`src/rtl/hc4040_gen_if.sv`:
```
// Purpose : control/status bundle for the hc4040_gen counter (everything except clock and reset).
// Latency : n/a (wiring only).
// Backpres: none; the counter samples the controls on every falling clock edge.
//
// Signals:
//   ce, up, ld, d, clr_ovf  - controls driven by the user (master)
//   q, tc, co, ovf          - counter state and flags driven by the counter (slave)
interface hc4040_gen_if #(
    parameter int WIDTH = 12
);
    logic             ce;
    logic             up;
    logic             ld;
    logic [WIDTH-1:0] d;
    logic             clr_ovf;
    logic [WIDTH-1:0] q;
    logic             tc;
    logic             co;
    logic             ovf;

    // User side: drives the controls and observes the counter.
    modport master (
        output ce, up, ld, d, clr_ovf,
        input  q, tc, co, ovf
    );

    // Counter side.
    modport slave (
        input  ce, up, ld, d, clr_ovf,
        output q, tc, co, ovf
    );
endinterface

```
`src/rtl/hc4040_gen.sv`:
```
// Purpose : generic-width, generic-modulus binary counter with enable, up/down, load, wrap pulse, sticky overflow.
// Latency : q/co/ovf update on the falling edge of p10 after the controls; tc is combinational on q, ce, up.
// Backpres: none; the counter accepts a new control set on every falling edge.
//
// Ports:
//   p10       - clock, all state changes on its falling edge
//   p11       - synchronous active-high reset (overrides load, count and clr_ovf)
//   bus.ce    - count enable          bus.up  - 1 = count up, 0 = count down
//   bus.ld    - parallel load of d (clamped to the top count)
//   bus.clr_ovf - clears the sticky ovf flag on an edge without a wrap
//   bus.q     - counter value         bus.tc  - terminal count (for cascading into the next ce)
//   bus.co    - one-period pulse following a wrap edge
//   bus.ovf   - sticky wrap flag
module hc4040_gen #(
    parameter int              WIDTH       = 12,
    parameter longint unsigned MODULUS     = 0,
    parameter longint unsigned RESET_VALUE = 0
) (
    input  logic         p10,
    input  logic         p11,
    hc4040_gen_if.slave  bus
);

    // Effective sequence length; 0 selects the full 2^WIDTH range.
    localparam longint unsigned M_EFF      = (MODULUS == 0) ? (64'd1 << WIDTH) : MODULUS;
    localparam logic [WIDTH-1:0] TOP       = WIDTH'(M_EFF - 64'd1);
    localparam logic [WIDTH-1:0] RST_Q     = WIDTH'(RESET_VALUE);
    localparam bit               FULL_RANGE = (MODULUS == 0);

    logic [WIDTH-1:0] cnt_q, cnt_d;
    logic             co_q,  co_d;
    logic             ovf_q, ovf_d;

    logic             at_top;
    logic             at_zero;
    logic             wrap_cond;
    logic [WIDTH-1:0] inc_val;
    logic [WIDTH-1:0] dec_val;
    logic [WIDTH-1:0] load_val;

    assign at_top    = (cnt_q == TOP);
    assign at_zero   = (cnt_q == '0);

    // The edge would wrap if it counts in the current direction from the end of the range.
    assign wrap_cond = bus.up ? at_top : at_zero;

    // Deliberately ignores ld: tc is a pure function of live ce/up and q so that a
    // cascaded stage sees a clean enable one period before the wrap.
    assign bus.tc    = bus.ce & wrap_cond;

    // With the full binary range the natural WIDTH-bit rollover already produces
    // TOP -> 0, so no comparator sits on the up path.
    generate
        if (FULL_RANGE) begin : g_inc_full
            assign inc_val = cnt_q + WIDTH'(1);
        end else begin : g_inc_mod
            assign inc_val = at_top ? '0 : (cnt_q + WIDTH'(1));
        end
    endgenerate

    // 0 -> TOP; in the full-range case TOP is all ones, identical to natural rollover.
    assign dec_val  = at_zero ? TOP : (cnt_q - WIDTH'(1));

    // Out-of-range load data saturates at the top count instead of wrapping.
    assign load_val = (bus.d > TOP) ? TOP : bus.d;

    always_comb begin
        cnt_d = cnt_q;
        co_d  = 1'b0;
        ovf_d = ovf_q & ~bus.clr_ovf;
        if (bus.ld) begin
            cnt_d = load_val;
        end else if (bus.ce) begin
            cnt_d = bus.up ? inc_val : dec_val;
            if (wrap_cond) begin
                co_d  = 1'b1;
                // Set wins over a simultaneous clr_ovf.
                ovf_d = 1'b1;
            end
        end
    end

    always_ff @(negedge p10) begin
        if (p11) begin
            cnt_q <= RST_Q;
            co_q  <= 1'b0;
            ovf_q <= 1'b0;
        end else begin
            cnt_q <= cnt_d;
            co_q  <= co_d;
            ovf_q <= ovf_d;
        end
    end

    assign bus.q   = cnt_q;
    assign bus.co  = co_q;
    assign bus.ovf = ovf_q;

endmodule

```
`src/flat_wrapper.sv`:
```
// flat-port wrapper written by rule: the top's interface ports become plain ports
module hc4040_gen_flat 
#(
    parameter int              WIDTH       = 12,
    parameter longint unsigned MODULUS     = 0,
    parameter longint unsigned RESET_VALUE = 0
)
  (p10, p11, bus_ce, bus_up, bus_ld, bus_d, bus_clr_ovf, bus_q, bus_tc, bus_co, bus_ovf);
  hc4040_gen_if #(.WIDTH(WIDTH)) bus_i ();
  input  logic p10;
  input  logic p11;
  input wire logic [$bits(bus_i.ce)-1:0] bus_ce;
  input wire logic [$bits(bus_i.up)-1:0] bus_up;
  input wire logic [$bits(bus_i.ld)-1:0] bus_ld;
  input wire logic [$bits(bus_i.d)-1:0] bus_d;
  input wire logic [$bits(bus_i.clr_ovf)-1:0] bus_clr_ovf;
  output wire logic [$bits(bus_i.q)-1:0] bus_q;
  output wire logic [$bits(bus_i.tc)-1:0] bus_tc;
  output wire logic [$bits(bus_i.co)-1:0] bus_co;
  output wire logic [$bits(bus_i.ovf)-1:0] bus_ovf;
  assign bus_i.ce = bus_ce;
  assign bus_i.up = bus_up;
  assign bus_i.ld = bus_ld;
  assign bus_i.d = bus_d;
  assign bus_i.clr_ovf = bus_clr_ovf;
  assign bus_q = bus_i.q;
  assign bus_tc = bus_i.tc;
  assign bus_co = bus_i.co;
  assign bus_ovf = bus_i.ovf;
  hc4040_gen #(.WIDTH(WIDTH), .MODULUS(MODULUS), .RESET_VALUE(RESET_VALUE)) u_core (.p10(p10), .p11(p11), .bus(bus_i));
endmodule
```
`config.mk`:
```
export PLATFORM = asap7
export DESIGN_NAME = hc4040_gen_flat
export DESIGN_NICKNAME = d
export VERILOG_FILES = /design/src/rtl/hc4040_gen_if.sv /design/src/rtl/hc4040_gen.sv /design/src/flat_wrapper.sv
export SDC_FILE = /design/constraint.sdc
export NUM_CORES = 1
export LEC_CHECK = 0
export ABC_AREA = 1
export BUFFER_PORTS_ARGS = -buffer_cell BUFx4_ASAP7_75t_R
export CORE_ASPECT_RATIO = 1.2
export CORE_MARGIN = 2
export CORE_UTILIZATION = 57
export CORNER = BC
export CTS_BUF_LIST = BUFx8_ASAP7_75t_R
export CTS_CLUSTER_SIZE = 10
export DETAILED_ROUTE_END_ITERATION = 10
export PLACE_DENSITY = 0.83
export SYNTH_ARGS = -nofsm -noshare
export SYNTH_HDL_FRONTEND = slang
export SYNTH_SLANG_ARGS = --single-unit
```
`constraint.sdc`:
```
# times in ps, capacitances in fF
create_clock -name p10 -period 230 [get_ports p10]
set_input_delay 34.5 -clock p10 [delete_from_list [all_inputs] [get_ports p10]]
set_output_delay 34.5 -clock p10 [all_outputs]
set_load 10 [all_outputs]
```
==> run_results.csv, run 1 <==
group,metric,value,unit
yosys,ys_warn_count,1,
clocking,cts-resized-gates,48,
placement,pre_cts_slack,-79.97,ps
yosys,synth_area,20.22,um2
yosys,synth-simple-area-share,37.20,%
yosys,seq_area_frac_synth,20.19,%
die,start_util,60.91,%
die,num_rows,23,
placement,hpwl,476.4,um
yosys,ys.flop_type,"DFFLQNx1",
die,ioPinCount,33,
clocking,cts_root_buffer,"BUFx8",
status,lastStage,"clock tree synthesis (4_1_cts)",
clocking,cts.path.max_buffers,2,
yosys,synth_cell_types,28,
die,die_x,9.437,um
yosys,synth_compound_area_share,30.71,%
placement,portBuffers,32,
yosys,synth_area_per_cell,0.1183,um2
placement,gp_congestion,0.5030,
yosys,synth_comb_area_leader,"simple AND/OR/NAND/NOR gates",
yosys,netlist_instances,171,
status,stop_error,"[ERROR DPL-0033] detailed placement checks failed during check placement.",
yosys,synth-seq-cells,14,
clocking,postCtsSetupBuffers,17,
clocking,cts_max_level,1,
yosys,synthAdderAreaFrac,0,%
clocking,clock_sinks,14,
yosys,synthArstFlopShare,0,%
yosys,synth_fp_nets,189,
yosys,synth_xor_area_share,0.7931,%
clocking,ctsHoldBuffers,0,
status,status,"did not finish",
die,die_y,10.52,um
clocking,numCtsBuffers,3,
-- Yosys cell counts, types with 3 or more instances --
cell,instances,share of area [%]
BUFx3,3,1.3
INVx1,19,4.1
DFFLQNx1,14,20
NAND2x2,8,5.8
AOI21x1,16,9.2
AND3x1,3,1.3
BUFx6f,4,2.9
OAI21x1,11,6.3
NOR2x1,17,7.4
AND2x2,5,2.2
NAND2x1,16,6.9
AO22x1,5,3.2
AOI22x1,7,5.0
AO21x1,6,2.6
NAND3x1,5,4.0
BUFx2,4,1.4
OA21x2,7,3.5
NOR2x2,8,5.8
-- cell families after synthesis --
group	Yosys count
and+or+nand+nor	69
xor gates and xnor gates	1
buffers and inverters	34
AOI/OAI and AO/OA	53
DFF	14
-- through the flow --
step / TNS (ps) / area [um2] / util [%] / hold slack, ps / cells
2_1_floorplan: -99.17 / 21.02 / - / 52.57 / 171
3_3_place_gp: -669.0 / 29.10 / 87.66 / 53.60 / 291
3_5_place_dp: -704.5 / 29.10 / 87.66 / 54.48 / 291
==> run 2: changes to the inputs <==
--- a/config.mk
+++ b/config.mk
@@ -7,14 +7,11 @@
 export LEC_CHECK = 0
 export ABC_AREA = 1
 export BUFFER_PORTS_ARGS = -buffer_cell BUFx4_ASAP7_75t_R
-export CORE_ASPECT_RATIO = 1.2
-export CORE_MARGIN = 2
-export CORE_UTILIZATION = 57
+export CORE_AREA = 2 2 10.1 10.3
 export CORNER = BC
-export CTS_BUF_LIST = BUFx8_ASAP7_75t_R
-export CTS_CLUSTER_SIZE = 10
 export DETAILED_ROUTE_END_ITERATION = 10
-export PLACE_DENSITY = 0.83
+export DIE_AREA = 0 0 12.1 12.3
+export PLACE_DENSITY_LB_ADDON = 0.15
 export SYNTH_ARGS = -nofsm -noshare
 export SYNTH_HDL_FRONTEND = slang
 export SYNTH_SLANG_ARGS = --single-unit
==> run 2 against run 1 <==
Effect of this change: the flow now finishes, with violations (setup timing); synthesized cell count unchanged; area after synthesis stayed put.
==> run_results.csv, run 2 <==
group,metric,value,unit
status,status,"finished with violations",
status,violations,"setup timing",
layout,num_antenna_cells,0,
layout,final_common_cell,"BUFx3",
yosys,synth_common_cells,"INVx1, NOR2x1, AOI21x1, NAND2x1, DFFLQNx1",
clocking,cts.path.max_buffers,2,
flow_run,drv_cap,0,
yosys,synthTopCellsByArea,"DFFLQNx1, AOI21x1, NOR2x1",
worst_setup_path,endpoint_kind,"output pin",
layout,syn_to_final_growth,62.73,%
layout,instances_no_fill,321,
yosys,seq_area_frac_synth,20.19,%
die,dieArea,148.8,um2
yosys,synth_area_per_cell,0.1183,um2
global_route,grt_pass1_wl,882,um
die,fp.coreArea,65.17,um2
die,start_util,31.03,%
die,die_x,12.10,um
global_route,grt_pass1_vias,1825,
layout,final_net_count,280,
global_route,track_usage,4.563,%
worst_setup_path,start_kind,"flop",
die,num_rows,30,
timing,max-slew-margin-rel,89.13,%
clocking,cts_max_level,1,
global_route,grt-ovfl-total,0,
placement,dpl.cell_count,301,
detailed_routing,route.vias.total,1739,
timing,fin_skew,2.171,ps
worst_setup_path,worstPathMaxFanout,3,
clocking,cts_root_buffer,"BUFx2",
yosys,synth_fp_nets,189,
die,ioPinCount,33,
timing,fin_ws,-101.2,ps
worst_setup_path,worstPathRequired,196,ps
clocking,ctsHoldBuffers,0,
layout,drive_gt1_share,60.92,%
worst_hold_path,min_path_type,"reg2reg",
layout,n_fill_cell,336,
placement,gp_congestion,0.5430,
yosys,netlist_instances,171,
yosys,yosysTopAreaCell,"DFFLQNx1",
clocking,numCtsBuffers,3,
yosys,synth_area,20.22,um2
yosys,synth_cell_types,28,
power,pwr_density_cell,11140,mW/mm2
yosys,ys.flop_type,"DFFLQNx1",
timing,rsz0062_at_grt,"true",
placement,placed_area,29.16,um2
detailed_routing,drt_iter0_drc,6,
detailed_routing,wl_per_cell,1.648,um
clocking,cts_tree,"built",
power,leakage,0.02391,uW
timing,tightest_slew,34.77,ps
yosys,synth.most_common_cell,"INVx1",
layout,largest_reg_flops,12,
worst_setup_path,worst-endpoint-arrival,297,ps
timing,tns,-717.1,ps
yosys,ys_warn_count,1,
detailed_routing,drtPass1Iterations,2,
clocking,clk_pin_slew,18,ps
timing,hold_viol_final,0,
placement,portBuffers,32,
clocking,clock_sinks,14,
placement,hpwl,464.5,um
power,irDropWorstVdd,2.198,mV
worst_setup_path,crit_type,"reg2out",
layout,design_area,32.91,um2
layout,final_cell_mix,"BUFx3, BUFx6f, NOR2x1, AOI21x1, BUFx4",
global_route,grt_start_max_net_pins,9,
die,die_y,12.30,um
yosys,synth_top_area_share,20.19,%
layout,multi_input_area,14.32,um2
timing,slew_violations,0,
yosys,synthArstFlopShare,0,%
clocking,clk_latency,33,ps
detailed_routing,drc,0,
detailed_routing,routed_wl,529,um
yosys,synth-seq-cells,14,
detailed_routing,antenna_left,0,
placement,pre_cts_slack,-74.85,ps
timing,setup_viol,15,
detailed_routing,vias_per_cell,5.417,
layout,regArea,4.199,um2
==> run 2: area by class of cell <==
type	count	area share [%]
well taps	60	5.317
clock buffers	4	1.019
flip-flops and latches	14	12.76
inverters	23	4.608
repair buffers	97	32.79
multi-input cells	123	43.51
==> run 2: final timing paths <==
| kind | from | to | slack, ps | cells after the start |
|---|---|---|---|---|
| setup / recovery | u_core.bus.q[2] | bus_tc | -101 | 6 |
| setup reg to reg | u_core.bus.q[3] | u_core.bus.q[11] | 27 | 11 |
| hold / removal | u_core.bus.ovf | u_core.bus.ovf | 56 | 2 |
| hold reg to reg | u_core.bus.ovf | u_core.bus.ovf | 56 | 2 |
==> run 2: logic make-up (layout without fill, tap and decap cells) <==
family                    after synthesis  in the layout  share of synthesized area (%)
buffers and inverters                  34            124                          11.10
and+or+nand+nor                        69             69                          37.20
xor gates and xnor gates                1              1                         0.7931
DFF                                    14             14                          20.19
AOI/OAI and AO/OA                      53             53                          30.71
==> run 2: power breakdown <==
group / switching, uW / internal (uW)
Sequential: 9.33 / 98.3
Combinational: 100 / 96.7
Clock: 33.8 / 28.1
==> run 2: repair_timing <==
action                                  CTS  global route
setup buffers                            17             4
pin swaps                                 0             1
gates resized for setup                  54            11
endpoints found under the setup margin   18            15
==> run 2: through the flow <==
step	power, uW	hold WS (ps)	utilization (%)
floorplan	225.9	52.57	-
global placement	279.9	53.59	44.74
detailed placement	280.8	54.47	44.74
CTS	366.8	55.99	49.91
global route	379.2	57.93	50.49
finish	366.7	55.56	50.49
==> run 2: critical path, cell delays in order, from the launching register on <==
cell and delay [ps]:
DFFLQNx2 57, NOR2x2 13, NAND2x2 9, NOR2x2 8, AND4x1 24, OA21x2 18, BUFx6f 15
==> run 2: routing by layer <==
layer | wire (um) | track usage, % | vias to the layer above
M7 | 0 | 0 | -
M6 | 0 | 0 | 0
M5 | 15 | 0.8267 | 0
M4 | 31 | 1.851 | 18
M3 | 287 | 10.45 | 45
M2 | 195 | 8.696 | 936
M1 | - | - | 740
Power figures use the tool's default switching activity.
==> run 3: changes to the inputs <==
--- a/config.mk
+++ b/config.mk
@@ -6,12 +6,13 @@
 export NUM_CORES = 1
 export LEC_CHECK = 0
 export ABC_AREA = 1
-export BUFFER_PORTS_ARGS = -buffer_cell BUFx4_ASAP7_75t_R
 export CORE_AREA = 2 2 10.1 10.3
 export CORNER = BC
 export DETAILED_ROUTE_END_ITERATION = 10
 export DIE_AREA = 0 0 12.1 12.3
+export DONT_BUFFER_PORTS = 1
 export PLACE_DENSITY_LB_ADDON = 0.15
+export REMOVE_ABC_BUFFERS = 1
 export SYNTH_ARGS = -nofsm -noshare
 export SYNTH_HDL_FRONTEND = slang
 export SYNTH_SLANG_ARGS = --single-unit
==> run 3 against run 2 <==
Effect of this change: the run still ends with setup timing unresolved; total power down 10%; largest power group unchanged; hold slack better by 12 ps; non-clock buffer count down 28; clock skew down 0.24 ps; register-to-register slack better by 10 ps; sequential share of layout area up 1.9 points.
==> run_results.csv, run 3 (synthesized netlist as in run 2, its figures left out) <==
group,metric,value,unit
layout,final_common_cell,"BUFx3",
worst_setup_path,endpoint_kind,"output pin",
worst_setup_path,worstPathRequired,196,ps
global_route,track_usage,4.197,%
layout,num_antenna_cells,0,
timing,setup_viol,15,
clocking,numCtsBuffers,3,
global_route,grt_pass1_vias,1603,
clocking,clk_latency,33,ps
timing,rsz0062_at_grt,"true",
detailed_routing,wl_per_cell,1.720,um
die,start_util,31.03,%
worst_setup_path,start_kind,"flop",
global_route,grt-ovfl-total,0,
global_route,grt_pass1_wl,792,um
detailed_routing,drc,0,
die,die_x,12.10,um
status,status,"finished with violations",
die,num_rows,30,
status,violations,"setup timing",
clocking,cts_root_buffer,"BUFx2",
timing,fin_skew,1.931,ps
detailed_routing,drtPass1Iterations,2,
placement,portBuffers,0,
clocking,cts_max_level,1,
placement,gp_congestion,0.5361,
die,die_y,12.30,um
die,ioPinCount,33,
clocking,clk_pin_slew,18,ps
clocking,clock_sinks,14,
power,irDropWorstVdd,2.792,mV
detailed_routing,route.vias.total,1651,
die,dieArea,148.8,um2
layout,syn_to_final_growth,41.53,%
global_route,grt_start_max_net_pins,15,
detailed_routing,vias_per_cell,5.635,
clocking,cts.path.max_buffers,2,
worst_setup_path,worst-endpoint-arrival,293,ps
timing,tightest_slew,51.74,ps
layout,largest_reg_flops,12,
worst_hold_path,min_path_type,"reg2reg",
placement,hpwl,420.6,um
layout,final_net_count,252,
detailed_routing,drt_iter0_drc,11,
die,fp.coreArea,65.17,um2
power,pwr_density_cell,11500,mW/mm2
flow_run,drv_cap,0,
layout,fin_util,43.92,%
placement,dpl.cell_count,274,
worst_setup_path,crit_top_cell,"NOR2x2",
layout,drive_gt1_share,52.36,%
layout,final_cell_mix,"BUFx3, NOR2x1, NAND2x1, AOI21x1, BUFx6f",
worst_setup_path,crit_path_top_delay_cell,"DFFLQNx2",
timing,hold_viol_final,0,
worst_setup_path,max_stage_delay,56,ps
worst_setup_path,crit_type,"reg2out",
timing,max-slew-margin-rel,83.83,%
clocking,cts_tree,"built",
worst_setup_path,cp_cell_sequence,"NOR2x2 -> NAND2x1 -> NOR2x2 -> AND4x1 -> OA21x2",
power,finalPower,329.2,uW
timing,fin_ws,-97.40,ps
timing,slew_violations,0,
detailed_routing,routed_wl,504,um
worst_setup_path,worstPathMaxFanout,3,
power,leakage,0.01978,uW
detailed_routing,antenna_left,0,
layout,instances_no_fill,293,
-- run 3: cell type report --
type | instances | area (um2)
repair buffers | 69 | 7.144
clock buffers | 4 | 0.3353
inverters | 23 | 1.312
fillers | 366 | 36.55
flip-flops and latches | 14 | 4.184
multi-input cells | 123 | 13.89
well taps | 60 | 1.750
-- run 3: power breakdown --
part	switching (uW)	internal, uW	total (uW)	leakage, uW
registers	8.34	98.1	106	0.00256
logic	86.5	74.3	161	0.0170
clock network	33.8	28.1	61.9	0.000217
total	129	201	329	0.0198
-- run 3: per-stage QoR --
stage | setup slack [ps] | setup TNS (ps) | hold slack, ps | cell area [um2]
finish | -97.40 | -688.7 | 67.62 | 28.62
global route | -103.5 | -757.8 | 69.34 | 28.62
CTS | -99.53 | -698.1 | 67.08 | 27.92
detailed placement | -65.52 | -412.2 | 54.60 | 26.26
global placement | -63.52 | -398.6 | 53.36 | 26.26
floorplan | -81.11 | -363.8 | 52.54 | 19.09
-- run 3: timing repair --
action / CTS / global route
gates cloned: 0 / 0
setup endpoints to repair: 15 / 15
hold buffers: 0 / 0
setup buffers: 9 / 7
gates resized for setup: 26 / 7
pin swaps: 3 / 1
-- run 3: final timing paths --
| path | from | endpoint | slack (ps) | cells after the start |
|---|---|---|---|---|
| setup / recovery | u_core.bus.q[4] | bus_tc | -97 | 5 |
| hold / removal | u_core.bus.q[5] | u_core.bus.q[5] | 68 | 3 |
| setup reg to reg | u_core.bus.q[2] | u_core.bus.q[7] | 37 | 10 |
| hold reg to reg | u_core.bus.q[5] | u_core.bus.q[5] | 68 | 3 |
-- run 3: critical path, delay by kind of cell, from the launching register on --
family	cells	cell delay, ps
flip-flops	1	56
AO/OA/AOI/OAI	1	30
AND/OR/NAND/NOR	4	55
-- run 3: metal layers --
metal / global-route usage [%] / wire length (um) / up-vias
M5: 1.350 / 21 / 0
M6: 0 / 0 / 0
M1: - / - / 685
M2: 8.274 / 188 / 883
M3: 8.693 / 248 / 64
M7: 0 / 0 / -
M4: 2.010 / 45 / 19
==> run 4: changes to the inputs <==
--- a/config.mk
+++ b/config.mk
@@ -6,11 +6,11 @@
 export NUM_CORES = 1
 export LEC_CHECK = 0
 export ABC_AREA = 1
-export CORE_AREA = 2 2 10.1 10.3
+export BUFFER_PORTS_ARGS = -buffer_cell BUFx4_ASAP7_75t_R
+export CORE_AREA = 1 1 9.1 9.3
 export CORNER = BC
 export DETAILED_ROUTE_END_ITERATION = 10
-export DIE_AREA = 0 0 12.1 12.3
-export DONT_BUFFER_PORTS = 1
+export DIE_AREA = 0 0 10.1 10.3
 export PLACE_DENSITY_LB_ADDON = 0.15
 export REMOVE_ABC_BUFFERS = 1
 export SYNTH_ARGS = -nofsm -noshare
==> run 4 against run 3 <==
Effect of this change: die area down 30%; clock skew grew 0.66 ps; via count grew 4.3%; register-to-register slack improved by 4 ps; the flow still finishes with violations (setup timing); first-iteration DRC count is 55% higher.
==> run_results.csv, run 4 (synthesized netlist as in run 2, its figures left out) <==
group,metric,value,unit
timing,tightest_slew,35.38,ps
clocking,cts_root_buffer,"BUFx2",
status,status,"finished with violations",
worst_hold_path,min_path_type,"reg2reg",
worst_setup_path,r2r_start,"u_core.bus.q[2]",
power,pwr-share-clk,17.3,%
timing,hold_viol_final,0,
flow_run,drv_cap,0,
layout,num_antenna_cells,0,
placement,hpwl,420,um
die,start_util,31.03,%
timing,max-slew-margin-rel,88.94,%
layout,design_area,32.19,um2
worst_setup_path,worstPathRequired,196,ps
global_route,grt_pass1_vias,1831,
layout,final_cell_mix,"BUFx3, BUFx6f, NOR2x1, AOI21x1, BUFx4",
worst_setup_path,critPathBufInv,1,
worst_setup_path,worst-endpoint-arrival,298,ps
die,ioPinCount,33,
timing,tns,-718.0,ps
worst_setup_path,crit_top_cell,"NOR2x2",
placement,gp_congestion,0.5272,
worst_setup_path,cp_top_family,"simple AND/OR/NAND/NOR gates",
clocking,cts.path.max_buffers,2,
timing,fin_skew,2.590,ps
global_route,grt-ovfl-total,0,
layout,final_net_count,281,
global_route,track_usage,6.273,%
clocking,cts_max_level,1,
worst_setup_path,r2r_end,"u_core.bus.q[7]",
worst_setup_path,startpoint,"u_core.bus.q[1]",
worst_setup_path,endpoint,"bus_tc",
worst_setup_path,start_kind,"flop",
detailed_routing,drt_iter0_drc,17,
power,pwr-share-seq,29.5,%
detailed_routing,drc,0,
power,leakage,0.02274,uW
power,irDropWorstVdd,2.445,mV
worst_setup_path,cp.depth,6,
worst_setup_path,reg2reg_slack,42,ps
worst_setup_path,cp_cell_sequence,"NOR2x2 -> NAND2x2 -> NOR2x2 -> AND4x1 -> OA21x2 -> BUFx6f",
clocking,ctsHoldBuffers,0,
timing,setup_viol,15,
layout,n_fill_cell,356,
layout,drive_gt1_share,59.54,%
worst_setup_path,crit_type,"reg2out",
worst_setup_path,worstPathMaxFanout,3,
power,swShare,39.17,%
worst_setup_path,crit_path_top_delay_cell,"DFFLQNx2",
clocking,clk_latency,33,ps
layout,fin_util,49.40,%
worst_setup_path,reg2reg_depth,10,
detailed_routing,antenna_left,0,
clocking,clk_pin_slew,19,ps
timing,fin_ws,-102.6,ps
layout,syn_to_final_growth,59.20,%
timing,slew_violations,0,
detailed_routing,vias_per_cell,5.348,
power,p_sw,141.5,uW
power,pwr_density_cell,11220,mW/mm2
detailed_routing,route.vias.total,1722,
worst_setup_path,max_stage_delay,56,ps
power,internal_power,219.7,uW
global_route,grt_start_max_net_pins,9,
worst_setup_path,endpoint_kind,"output pin",
power,combPwrFrac,53.2,%
detailed_routing,wl_per_cell,1.584,um
detailed_routing,drtPass1Iterations,3,
die,fp.coreArea,65.17,um2
layout,largest_reg_flops,12,
die,die_y,10.30,um
clocking,cts_tree,"built",
clocking,clock_sinks,14,
layout,final_common_cell,"BUFx3",
timing,rsz0062_at_grt,"true",
global_route,grt_pass1_wl,834,um
detailed_routing,routed_wl,510,um
die,dieArea,104.0,um2
status,violations,"setup timing",
placement,placed_area,28.80,um2
placement,portBuffers,32,
die,die_x,10.10,um
clocking,numCtsBuffers,3,
die,num_rows,30,
[run 4: changes by cell type in the layout (fill, tap and decap cells not counted), moves of 3 or more]
cell and delta:
BUFx3 +4, INVx4 +3, BUFx6f +7, BUFx4 +16
INVx1 -3
[run 4: worst min-delay path by stage]
stage | startpoint | end | depth (start not counted)
finish | u_core.bus.ovf | u_core.bus.ovf | 2
global route | u_core.bus.ovf | u_core.bus.ovf | 2
CTS | u_core.bus.ovf | u_core.bus.ovf | 2
detailed placement | u_core.bus.ovf | u_core.bus.ovf | 2
global placement | u_core.bus.ovf | u_core.bus.ovf | 2
floorplan | u_core.bus.ovf | u_core.bus.ovf | 2
[run 4: worst min-delay path: stages, from the launching register on]
cell and delay, ps:
DFFLQNx1 39, OR3x1 13, NAND2x1 6
[run 4: power groups by stage]
| stage | combinational (uW) | sequential (uW) | clock [uW] |
|---|---|---|---|
| after floorplan | 94.3 | 113 | 0 |
| after global placement | 166 | 108 | 0 |
| after detailed placement | 166 | 109 | 0 |
| after CTS | 191 | 106 | 63.2 |
| after global routing | 198 | 107 | 66.0 |
| final | 192 | 107 | 62.6 |
[run 4: through the flow]
stage	hold slack [ps]	std cells	setup WS [ps]	power (uW)
2_1_floorplan	52.54	160	-81.11	206.9
3_3_place_gp	53.55	303	-72.97	274.0
3_5_place_dp	54.60	303	-74.73	275.0
4_1_cts	56.24	322	-102.3	360.5
5_1_grt	58.70	322	-107.7	371.2
6_report	56.24	322	-102.6	361.2
[run 4: area by class of cell]
cell class | instances | area [um2] | area share [%]
clock buffer | 4 | 0.3353 | 1.042
inverter | 23 | 1.385 | 4.303
multi-input combinational | 123 | 14.01 | 43.52
sequential | 14 | 4.184 | 13.00
tap | 60 | 1.750 | 5.435
timing repair buffer | 98 | 10.53 | 32.70
[run 4: routing by layer]
layer	global-route usage, %	wire length (um)	vias to the layer above
M1	-	-	743
M2	13.47	203	907
M3	13.52	266	53
M4	1.513	26	19
M5	1.589	13	0
M6	0	0	0
M7	0	0	-
[run 4: timing repair]
item                                    4_1_cts  5_1_grt
pin swaps                                     5        0
endpoints found under the setup margin       19       15
resized for setup                            63       11
setup buffers                                15        4
